==> config.mk <==
export PLATFORM = ihp-sg13g2
export DESIGN_NAME = instruction_loader
export DESIGN_NICKNAME = d
export VERILOG_FILES = /design/src/rtl/instruction_loader.sv
export SDC_FILE = /design/constraint.sdc
export NUM_CORES = 1
export LEC_CHECK = 0
export ABC_AREA = 1
export BUFFER_PORTS_ARGS = -buffer_cell sg13g2_buf_2
export CAP_MARGIN = 10
export CORE_ASPECT_RATIO = 1.1
export CORE_UTILIZATION = 60
export DETAILED_ROUTE_END_ITERATION = 6
export HOLD_SLACK_MARGIN = 0.02
export PLACE_DENSITY = 0.93
export SETUP_SLACK_MARGIN = 0.3
export SYNTH_ARGS = -nofsm -noshare
export SYNTH_HDL_FRONTEND = slang
export SYNTH_SLANG_ARGS = --single-unit
==> constraint.sdc <==
create_clock -name clock -period 4.55 [get_ports clock]
set_clock_uncertainty 0.15 [all_clocks]
set_input_delay 0.6825 -clock clock [delete_from_list [all_inputs] [get_ports clock]]
set_output_delay 0.6825 -clock clock [all_outputs]
set_load 0.02 [all_outputs]
==> src/rtl/instruction_loader.sv <==
// Serial program loader: takes a count-prefixed byte stream and writes little-endian
// 32-bit words to instruction memory, stalling the core until done. Optional: INSTRUCTION_LOADER_CHECKSUM_EN.
module instruction_loader #(
  parameter logic [31:0] BASE_ADDR = 32'h0000_0000,
  parameter int unsigned MAX_WORDS = 256
) (
  input  logic        clock,
  input  logic        reset,
  input  logic        start,
  input  logic [7:0]  byteIn,
  input  logic        byteValid,
  output logic        byteReady,
  output logic        memWriteFlag,
  output logic [31:0] memAddress,
  output logic [31:0] memWriteData,
  output logic        loadDone,
  output logic        loadError,
  output logic        cpuHold
);

  // state    | meaning
  // IDLE     | waiting for start after reset
  // COUNT_LO | accepting word-count low byte
  // COUNT_HI | accepting word-count high byte, range check
  // DATA     | accepting payload bytes into lanes 0..3
  // WRITE    | one-cycle memory write strobe
  // CHECK    | accepting checksum byte (checksum build only)
  // DONE     | load complete, core released
  // ERROR    | load aborted, core held
  localparam logic [2:0] S_IDLE     = 3'd0;
  localparam logic [2:0] S_COUNT_LO = 3'd1;
  localparam logic [2:0] S_COUNT_HI = 3'd2;
  localparam logic [2:0] S_DATA     = 3'd3;
  localparam logic [2:0] S_WRITE    = 3'd4;
`ifdef INSTRUCTION_LOADER_CHECKSUM_EN
  localparam logic [2:0] S_CHECK    = 3'd5;
  localparam logic [2:0] S_TAIL     = S_CHECK;
`else
  localparam logic [2:0] S_TAIL     = 3'd6;
`endif
  localparam logic [2:0] S_DONE     = 3'd6;
  localparam logic [2:0] S_ERROR    = 3'd7;

  logic [2:0]  state_q, state_d;
  logic [15:0] count_q, count_d;
  logic [15:0] word_idx_q, word_idx_d;
  logic [1:0]  byte_idx_q, byte_idx_d;
  logic [23:0] word_q, word_d;
  logic [31:0] mem_addr_q, mem_addr_d;
  logic [31:0] mem_data_q, mem_data_d;
  logic [15:0] count_full;
  logic        xfer;
`ifdef INSTRUCTION_LOADER_CHECKSUM_EN
  logic [7:0]  chk_q, chk_d;
`endif

  always_comb begin
    byteReady = (state_q == S_COUNT_LO) || (state_q == S_COUNT_HI) || (state_q == S_DATA)
`ifdef INSTRUCTION_LOADER_CHECKSUM_EN
                || (state_q == S_CHECK)
`endif
                ;
  end

  assign xfer         = byteValid && byteReady;
  assign count_full   = {byteIn, count_q[7:0]};
  assign memWriteFlag = (state_q == S_WRITE);
  assign memAddress   = mem_addr_q;
  assign memWriteData = mem_data_q;
  assign loadDone     = (state_q == S_DONE);
  assign loadError    = (state_q == S_ERROR);
  assign cpuHold      = (state_q != S_DONE);

  always_comb begin
    state_d    = state_q;
    count_d    = count_q;
    word_idx_d = word_idx_q;
    byte_idx_d = byte_idx_q;
    word_d     = word_q;
    mem_addr_d = mem_addr_q;
    mem_data_d = mem_data_q;
`ifdef INSTRUCTION_LOADER_CHECKSUM_EN
    chk_d      = chk_q;
`endif
    case (state_q)
      S_IDLE, S_DONE, S_ERROR: begin
        if (start) begin
          state_d    = S_COUNT_LO;
          word_idx_d = 16'd0;
          byte_idx_d = 2'd0;
`ifdef INSTRUCTION_LOADER_CHECKSUM_EN
          chk_d      = 8'd0;
`endif
        end
      end
      S_COUNT_LO: begin
        if (xfer) begin
          count_d[7:0] = byteIn;
          state_d      = S_COUNT_HI;
        end
      end
      S_COUNT_HI: begin
        if (xfer) begin
          count_d = count_full;
          if ({16'd0, count_full} > MAX_WORDS) state_d = S_ERROR;
          else if (count_full == 16'd0)        state_d = S_TAIL;
          else                                 state_d = S_DATA;
        end
      end
      S_DATA: begin
        if (xfer) begin
          byte_idx_d = byte_idx_q + 2'd1;
          case (byte_idx_q)
            2'd0: word_d[7:0]   = byteIn;
            2'd1: word_d[15:8]  = byteIn;
            2'd2: word_d[23:16] = byteIn;
            default: begin
              // word is captured at the accepting edge so the strobe cycle sees it
              mem_data_d = {byteIn, word_q};
              mem_addr_d = BASE_ADDR + {14'd0, word_idx_q, 2'b00};
              state_d    = S_WRITE;
            end
          endcase
        end
      end
      S_WRITE: begin
        word_idx_d = word_idx_q + 16'd1;
        if (word_idx_q + 16'd1 == count_q) state_d = S_TAIL;
        else                               state_d = S_DATA;
      end
`ifdef INSTRUCTION_LOADER_CHECKSUM_EN
      S_CHECK: begin
        if (xfer) state_d = (byteIn == chk_q) ? S_DONE : S_ERROR;
      end
`endif
      default: state_d = S_IDLE;
    endcase
`ifdef INSTRUCTION_LOADER_CHECKSUM_EN
    if (xfer && (state_q != S_CHECK)) chk_d = chk_q ^ byteIn;
`endif
  end

  always_ff @(posedge clock) begin
    if (reset) begin
      state_q    <= S_IDLE;
      count_q    <= 16'd0;
      word_idx_q <= 16'd0;
      byte_idx_q <= 2'd0;
      word_q     <= 24'd0;
      mem_addr_q <= BASE_ADDR;
      mem_data_q <= 32'd0;
`ifdef INSTRUCTION_LOADER_CHECKSUM_EN
      chk_q      <= 8'd0;
`endif
    end else begin
      state_q    <= state_d;
      count_q    <= count_d;
      word_idx_q <= word_idx_d;
      byte_idx_q <= byte_idx_d;
      word_q     <= word_d;
      mem_addr_q <= mem_addr_d;
      mem_data_q <= mem_data_d;
`ifdef INSTRUCTION_LOADER_CHECKSUM_EN
      chk_q      <= chk_d;
`endif
    end
  end

endmodule
==> results of run 1 <==
through the flow:
stage | instances | worst slack [ns]
finish | 842 | 2.30
global route | 842 | 2.07
CTS | 842 | 2.29
floorplan | 778 | 2.80
detailed placement | 822 | 2.22
global placement | 822 | 2.38
kinds of logic (layout without fill, tap and decap cells):
logic type | count (synthesis) | count (layout) | share of synthesized area
compound gates | 208 | 208 | 0.193
xor+xnor | 13 | 13 | 0.0193
buf+inv | 177 | 241 | 0.113
flops | 109 | 109 | 0.547
other cells | 2 | 125 | 0.00149
simple gates | 146 | 146 | 0.126
cells in the mapped netlist, types with 2 or more instances:
cell / count / share of area
nor3_2: 5 / 0.0084
nor2_1: 19 / 0.014
and2_1: 2 / 0.0019
inv_1: 112 / 0.062
o21ai_1: 93 / 0.086
buf_2: 2 / 0.0019
nand3_1: 26 / 0.024
dfrbpq_1: 109 / 0.55
nor3_1: 4 / 0.0037
a21oi_1: 114 / 0.11
buf_1: 61 / 0.045
nand2b_1: 7 / 0.0065
nand4_1: 6 / 0.0067
xnor2_1: 11 / 0.016
nand2_1: 70 / 0.052
xor2_1: 2 / 0.0030
nor4_1: 2 / 0.0022
sequential cells by signal, summed over array words and instances, names as in the netlist:
signal and count:
memWriteData 32, word_q 24, count_q 16, memAddress 16
word_idx_q 16, state_q 3, byte_idx_q 2
worst max-delay path: stages, from the launching register on:
cell      delay [ns]
dfrbpq_1        0.29
nand3_1         0.26
nor3_2          0.13
nand4_1         0.25
nor3_2          0.19
nand4_1         0.22
nand2_1         0.09
nand2_1         0.08
xnor2_1         0.08
nor2b_2         0.12
nand4_1         0.14
a21oi_1         0.12
placed cells by master (no fill, tap or decap):
cell	count
nor2b_2	1
nand3_1	26
a21oi_1	114
tiehi	109
nor2b_1	1
o21ai_1	93
buf_1	45
inv_1	115
and3_1	1
nor3_1	4
nand4_1	6
nand2_2	1
nor3_2	5
buf_4	1
nor2_1	19
nor4_1	2
xnor2_1	11
a22oi_1	1
nand2b_1	7
nand2_1	70
buf_8	16
buf_2	64
dfrbpq_1	109
and2_1	2
or4_1	1
xor2_1	2
tielo	16
area by class of cell:
| cell class | count | area, µm² |
|---|---|---|
| Sequential cell | 109 | 5340 |
| Fill cell | 721 | 4530 |
| Multi-Input combinational cell | 367 | 3310 |
| Timing Repair Buffer | 109 | 907 |
| Tie cell | 125 | 907 |
| Inverter | 112 | 610 |
| Clock buffer | 17 | 392 |
| Clock inverter | 3 | 16.3 |
worst paths after layout:
| path | start | end | slack (ns) | cells past startpoint |
|---|---|---|---|---|
| setup / recovery | word_idx_q[0]$_SDFFE_PP0P_ | state_q[2]$_SDFFE_PP0P_ | 2.30 | 11 |
| hold / removal | memWriteData[11]$_SDFFE_PP0P_ | memWriteData[11]$_SDFFE_PP0P_ | 0.14 | 2 |
| hold reg to reg | memWriteData[11]$_SDFFE_PP0P_ | memWriteData[11]$_SDFFE_PP0P_ | 0.14 | 2 |
| setup reg to reg | word_idx_q[0]$_SDFFE_PP0P_ | state_q[2]$_SDFFE_PP0P_ | 2.30 | 11 |
per-layer routing:
layer / vias to the layer above / wire length, µm / GRT usage
Metal1: 2426 / - / -
Metal5: - / 51 / 0
Metal2: 2024 / 9500 / 0.254
Metal4: 6 / 1420 / 0.00712
Metal3: 239 / 6920 / 0.131
where the power goes:
| group | internal, mW | switching [mW] |
|---|---|---|
| sequential | 1.37 | 0.0310 |
| clock | 0.267 | 0.224 |
| combinational | 0.0794 | 0.178 |
| total | 1.72 | 0.432 |
==> impl_metrics.yaml, run 1 <==
status:
  outcome: "finished, violations left"
  violations: "max-fanout violations"
global_route:
  grt_pass1_vias: 4549
  grt_max_degree: 17
  grt-ovfl-total: 0
  grt_pass1_wl_um: 28900
  antenna_found_initial: 0
  track_usage: 0.0946
critical_path:
  cp_max_fo: 7
  critical_path_required_ns: 4.61
  worstPathArrival_ns: 2.31
  worstSetupEndpointType: "flip-flop"
  critPathLaunchType: "flip-flop"
  critPathKind: "flip-flop to flip-flop"
sta:
  drv_fanout: 1
  rsz0062_at_grt: "false"
  max_freq_ghz: 0.444
  timing.setup.tns_ns: 0
  hold_violations: 0
  drv_slew: 0
  min_period_ns: 2.25
  whs_ns: 0.135
  setup_viol: 0
  maxSlewHeadroom: 0.868
  fin_crit_sh: 0.495
  tightest_slew_ns: 0.330
die:
  die_h_um: 169
  taps: 0
  core.rowCount: 35
  die_w_um: 157
  io_pins: 81
  start_util: 0.610
  die_area_um2: 26400
  core_region_area_um2: 16000
cts:
  postCtsSetupBuffers: 0
  clock_latency_ns: 0.34
  cts.sink_count: 109
  cts_tree: "done"
  clock-root-buffer: "buf_4"
  cts_inserted_buffers: 17
  clk_pin_slew_ns: 0.04
  htreeDepth: 4
  hold_buffers: 0
  ctsResizeCount: 0
  clk_path_buf_depth: 2
synth:
  synth-seq-cells: 109
  syn_avg_cell_area_um2: 14.9
  synth_cell_types: 27
  ys.flop_type: "dfrbpq_1"
  ys_seq_area_frac: 0.547
  syn_area_um2: 9770
  ys_warn_count: 1
  synth_cells: 655
final_layout:
  final_nets: 853
  design_area_um2: 11500
  diodes: 0
  area_growth_pct: 17.5
  final_layout_size_suffix_gt1_frac: 0.105
  fin_util: 0.717
routing:
  first_pass_iters: 5
  ant_nets: 0
  drt-wirelength-per-cell_um: 21.2
  viasPerCell: 5.58
  num_vias: 4695
  drcViolationCount: 0
  drt_iter0_drc: 241
  routed_wl_um: 17900
power:
  pwr_density_cell_nw_per_um2: 187
  power.leakage_nw: 346
  finalPower_mw: 2.15
  ir_drop_mv: 2.70
hold_path:
  hp-class: "flip-flop to flip-flop"
placed_design:
  dp_hpwl_um: 14000
  gp_congestion: 0.532
  io_buffer_count: 64
  place_area_um2: 11100
run:
  drv_cap: 0
Power figures use the tool's default switching activity.
==> inputs of run 2 (changes only) <==
--- a/config.mk
+++ b/config.mk
@@ -9,10 +9,10 @@
 export BUFFER_PORTS_ARGS = -buffer_cell sg13g2_buf_2
 export CAP_MARGIN = 10
 export CORE_ASPECT_RATIO = 1.1
-export CORE_UTILIZATION = 60
+export CORE_UTILIZATION = 52
 export DETAILED_ROUTE_END_ITERATION = 6
 export HOLD_SLACK_MARGIN = 0.02
-export PLACE_DENSITY = 0.93
+export PLACE_DENSITY = 0.86
 export SETUP_SLACK_MARGIN = 0.3
 export SYNTH_ARGS = -nofsm -noshare
 export SYNTH_HDL_FRONTEND = slang
==> constraint.sdc (replaced) <==
create_clock -name clock -period 1.83 [get_ports clock]
set_clock_uncertainty 0.15 [all_clocks]
set_input_delay 0.2745 -clock clock [delete_from_list [all_inputs] [get_ports clock]]
set_output_delay 0.2745 -clock clock [all_outputs]
set_load 0.02 [all_outputs]
==> impl_metrics.yaml, run 2 (synthesis results as in run 1) <==
run:
  drv_cap: 0
routing:
  num_vias: 4694
  drt_iter0_drc: 299
  first_pass_iters: 4
  ant_nets: 0
  drt-wirelength-per-cell_um: 20.5
  viasPerCell: 5.40
  routed_wl_um: 17800
  drcViolationCount: 0
global_route:
  track_usage: 0.0832
  grt_util_metal2: 0.233
  grt_pass1_vias: 4546
  grtUsagemetal3: 0.114
  gr-max-usage-layer: "Metal2"
  grt_max_degree: 17
  grt-ovfl-total: 0
  grt_pass1_wl_um: 28000
  antenna_found_initial: 0
  grt_use_metal4: 0.00302
critical_path:
  critPathKind: "flip-flop to flip-flop"
  worstPathArrival_ns: 1.84
  startpoint: "word_idx_q[0]$_SDFFE_PP0P_"
  cp_max_fo: 4
  worstSetupEndpointType: "flip-flop"
  worstReg2RegStart: "word_idx_q[0]$_SDFFE_PP0P_"
  critical_path_required_ns: 1.85
  rrSetupSlack_ns: 0.01
  critPathLaunchType: "flip-flop"
cts:
  cts.sink_count: 109
  clock-root-buffer: "buf_8"
  cts_tree: "done"
  clk_path_buf_depth: 2
  cts_inserted_buffers: 17
  clk_pin_slew_ns: 0.03
  clock_latency_ns: 0.30
  htreeDepth: 4
sta:
  rsz0062_at_grt: "true"
  min_period_ns: 1.82
  maxSlewHeadroom: 0.913
  setup_viol: 0
  max_freq_ghz: 0.550
  timing.setup.tns_ns: 0
  drv_slew: 0
  drv_fanout: 1
  layout_setup_ws_ns: 0.0111
  fin_crit_sh: 0.994
  hold_violations: 0
  tightest_slew_ns: 0.219
placed_design:
  dp_hpwl_um: 12900
  io_buffer_count: 64
  place_ws_ns: 0.0227
  gp_congestion: 0.495
  place_area_um2: 11200
die:
  core.rowCount: 37
  taps: 0
  io_pins: 81
  die_w_um: 166
  start_util: 0.537
  core_region_area_um2: 18200
  die_h_um: 179
  die_area_um2: 29600
power:
  ir_drop_mv: 7.45
  pwr_density_cell_nw_per_um2: 504
  power.leakage_nw: 446
  finalPower_mw: 6.14
final_layout:
  largest_reg_flops: 32
  mostFrequentLayoutCell: "inv_1"
  design_area_um2: 12200
  diodes: 0
  fin_util: 0.670
  area_growth_pct: 24.8
  final_layout_size_suffix_gt1_frac: 0.146
  final_cell_mix: "inv_1 (113), a21oi_1 (112), tiehi (109)"
  final_nets: 880
status:
  outcome: "finished, violations left"
  violations: "max-fanout violations"
hold_path:
  hp-class: "input port to flip-flop"
  hold_path.startpoint: "byteIn[2]"
[run 2: cell types whose count changed in the layout (fill, tap and decap cells not counted), moves of 4 or more]
cell and delta:
buf_1 +12, dfrbpq_1 -7, nor2_1 -4, nand2_1 -9, dfrbpq_2 +7, nand2_2 +9, buf_16 +16, buf_2 +10
nor2_2 +4, buf_8 -13
[run 2: layout make-up]
class	count	area, µm²
Clock buffer	17	749
Clock inverter	3	16.3
Fill cell	886	6010
Inverter	112	613
Multi-Input combinational cell	367	3370
Sequential cell	109	5350
Tie cell	125	907
Timing Repair Buffer	136	1180
[run 2: per-layer routing]
| metal | part of all wire | vias to the layer above | wire length (µm) |
|---|---|---|---|
| Metal1 | - | 2479 | - |
| Metal2 | 0.55 | 2039 | 9800 |
| Metal3 | 0.39 | 173 | 6880 |
| Metal4 | 0.060 | 3 | 1070 |
| Metal5 | 0.0024 | - | 43 |
[run 2: path summary, 6_finish.rpt]
kind | depth (start not counted) | to
worst max-delay path | 14 | state_q[2]$_SDFFE_PP0P_
worst min register to register | 2 | memAddress[6]$_SDFFE_PP0P_
worst max register to register | 14 | state_q[2]$_SDFFE_PP0P_
worst min-delay path | 3 | word_q[2]$_SDFFE_PP0P_
[run 2: worst max-delay path, stage by stage, from the launching register on]
cell and delay (ns):
dfrbpq_2 0.21, nand3_1 0.12, nor3_2 0.12, nand4_1 0.16, nor3_2 0.15, buf_2 0.12
inv_2 0.04, nand2_2 0.04, xnor2_1 0.09, nand2_1 0.08, nor2_2 0.05, nand3_1 0.11
nor2b_2 0.07, nand4_1 0.10, a21oi_1 0.08
[run 2: per-stage QoR]
step	instances	hold slack, ns
after floorplan	778	0.118
after global placement	835	0.125
after detailed placement	835	0.127
after CTS	863	0.0872
after global routing	869	0.0936
final	869	0.101
[run 2: what timing repair did]
| action | 4_1_cts | 5_1_grt |
|---|---|---|
| gates resized for setup | 13 | 21 |
| endpoints found under the hold margin | 2 | 0 |
| hold buffers | 1 | 0 |
| setup endpoints to repair | 20 | 57 |
| pin swaps | 6 | 9 |
| setup buffers | 7 | 6 |
[run 2: where the power goes]
group	switching [mW]	internal [mW]
Clock	0.646	1.31
Combinational	0.451	0.235
Sequential	0.0748	3.42
Total	1.17	4.97
==> inputs of run 3 (changes only) <==
--- a/config.mk
+++ b/config.mk
@@ -12,7 +12,7 @@
 export CORE_UTILIZATION = 52
 export DETAILED_ROUTE_END_ITERATION = 6
 export HOLD_SLACK_MARGIN = 0.02
-export PLACE_DENSITY = 0.86
+export PLACE_DENSITY_LB_ADDON = 0.15
 export SETUP_SLACK_MARGIN = 0.3
 export SYNTH_ARGS = -nofsm -noshare
 export SYNTH_HDL_FRONTEND = slang
==> impl_metrics.yaml, run 3 (synthesis results as in run 1) <==
critical_path:
  critPathKind: "flip-flop to flip-flop"
  timing.rr.end: "state_q[2]$_SDFFE_PP0P_"
  worstSetupEndpointType: "flip-flop"
  r2r_cells: 11
  critPathBufInv: 1
  cpPeakStageDelay_ns: 0.20
  rrSetupSlack_ns: -0.06
  worstPathArrival_ns: 1.90
  cp.depth: 11
  path_cells: "nand2_2, nor3_2, nand4_1, nor3_2, nand4_1, buf_2, nor3_2, xnor2_1, xnor2_1, nand4_1, a21oi_1"
  startpoint: "word_idx_q[1]$_SDFFE_PP0P_"
  critPathLaunchType: "flip-flop"
  critical_path_required_ns: 1.85
  crit_path_end: "state_q[2]$_SDFFE_PP0P_"
  worstReg2RegStart: "word_idx_q[1]$_SDFFE_PP0P_"
  critPathTopFamily: "simple AND/OR/NAND/NOR gates"
  cp_max_fo: 4
  critPathSlowestCell: "dfrbpq_2"
die:
  die_area_um2: 29600
  taps: 0
  io_pins: 81
  start_util: 0.537
  die_h_um: 179
  die_w_um: 166
  core_region_area_um2: 18200
  core.rowCount: 37
global_route:
  grtUsagemetal3: 0.123
  grt_max_degree: 17
  grt_pass1_wl_um: 29000
  track_usage: 0.0850
  antenna_found_initial: 0
  grt_pass1_vias: 4677
  grt_util_metal2: 0.232
  grt_use_metal4: 0.000159
  gr-max-usage-layer: "Metal2"
  grt-ovfl-total: 0
cts:
  hold_buffers: 0
  clock_latency_ns: 0.29
  cts_tree: "done"
  cts.sink_count: 109
  clock-root-buffer: "buf_8"
  cts_inserted_buffers: 17
  clk_path_buf_depth: 2
  htreeDepth: 4
  clk_pin_slew_ns: 0.03
routing:
  drt-wirelength-per-cell_um: 20.5
  routed_wl_um: 18200
  drcViolationCount: 0
  drt_iter0_drc: 176
  num_vias: 4595
  ant_nets: 0
  viasPerCell: 5.19
  first_pass_iters: 4
final_layout:
  design_area_um2: 12300
  area_growth_pct: 25.8
  final_layout_size_suffix_gt1_frac: 0.144
  final_cell_mix: "inv_1 (114), a21oi_1 (112), tiehi (109)"
  final_nets: 897
  diodes: 0
  mostFrequentLayoutCell: "inv_1"
  largest_reg_flops: 32
sta:
  fin_crit_sh: 1.03
  layout_setup_ws_ns: -0.0561
  setup_viol: 2
  max_freq_ghz: 0.530
  drv_fanout: 1
  maxSlewHeadroom: 0.880
  tightest_slew_ns: 0.301
  rsz0062_at_grt: "true"
  min_period_ns: 1.89
  drv_slew: 0
  hold_violations: 0
placed_design:
  io_buffer_count: 64
  dp_hpwl_um: 13600
  place_area_um2: 11200
  place_ws_ns: -0.0406
  gp_congestion: 0.515
power:
  ir_drop_mv: 6.46
  pwr_density_cell_nw_per_um2: 501
  power.leakage_nw: 428
status:
  outcome: "finished, violations left"
  violations: "max-fanout violations, negative setup slack"
run:
  drv_cap: 0
hold_path:
  hp-class: "input port to flip-flop"
run 3: cell types whose count changed in the layout (fill, tap and decap cells not counted), sizes merged:
cell / before / now
buf: 152 / 170
dlygate4sd3: 1 / 0
run 3: what timing repair did:
item                                   4_1_cts  5_1_grt
resized for setup                           17       19
endpoints found under the hold margin        0        0
setup buffers                               17        6
pin swaps                                    8       10
setup endpoints to repair                   53       79
run 3: power breakdown:
group / switching, mW / total [mW] / internal [mW]
logic: 0.477 / 0.716 / 0.239
clock network: 0.648 / 1.96 / 1.31
registers: 0.0649 / 3.48 / 3.42
total: 1.19 / 6.16 / 4.97
run 3: stage by stage:
stage,hold WS (ns),utilization,power [mW],instances,setup TNS (ns)
finish,0.0419,0.675,6.16,886,-0.0991
global route,0.0368,0.675,6.37,886,-0.437
CTS,0.0318,0.669,6.15,880,0
detailed placement,0.128,0.617,4.14,843,-0.0717
global placement,0.125,0.617,4.12,843,0
floorplan,0.118,-,3.98,778,0
run 3: worst reg2reg max path, delay by kind of cell (launching register included):
family / cells / stage delay (ns)
flops: 1 / 0.20
xor+xnor: 2 / 0.28
simple gates: 7 / 0.91
buf+inv: 1 / 0.11
compound gates: 1 / 0.09
run 3: how the worst min path moves through the flow:
stage / end / cells after the start / slack [ns] / startpoint
2_1_floorplan: word_q[0]$_SDFFE_PP0P_ / 2 / 0.12 / word_q[0]$_SDFFE_PP0P_
3_3_place_gp: memWriteData[5]$_SDFFE_PP0P_ / 2 / 0.12 / memWriteData[5]$_SDFFE_PP0P_
3_5_place_dp: memWriteData[7]$_SDFFE_PP0P_ / 2 / 0.13 / memWriteData[7]$_SDFFE_PP0P_
4_1_cts: word_idx_q[8]$_SDFFE_PP0P_ / 2 / 0.03 / reset
5_1_grt: word_idx_q[8]$_SDFFE_PP0P_ / 2 / 0.04 / reset
6_report: word_idx_q[8]$_SDFFE_PP0P_ / 2 / 0.04 / reset
run 3: area by class of cell:
| class | instances | area, µm² |
|---|---|---|
| fill | 937 | 5900 |
| sequential | 109 | 5350 |
| multi-input combinational | 367 | 3380 |
| timing repair buffer | 153 | 1270 |
| tie | 125 | 907 |
| clock buffer | 17 | 749 |
| inverter | 112 | 611 |
| clock inverter | 3 | 16.3 |
run 3: per-layer routing:
metal	routed length, µm	vias to the layer above
Metal5	20	-
Metal3	7330	108
Metal4	860	2
Metal2	9980	1970
Metal1	-	2515
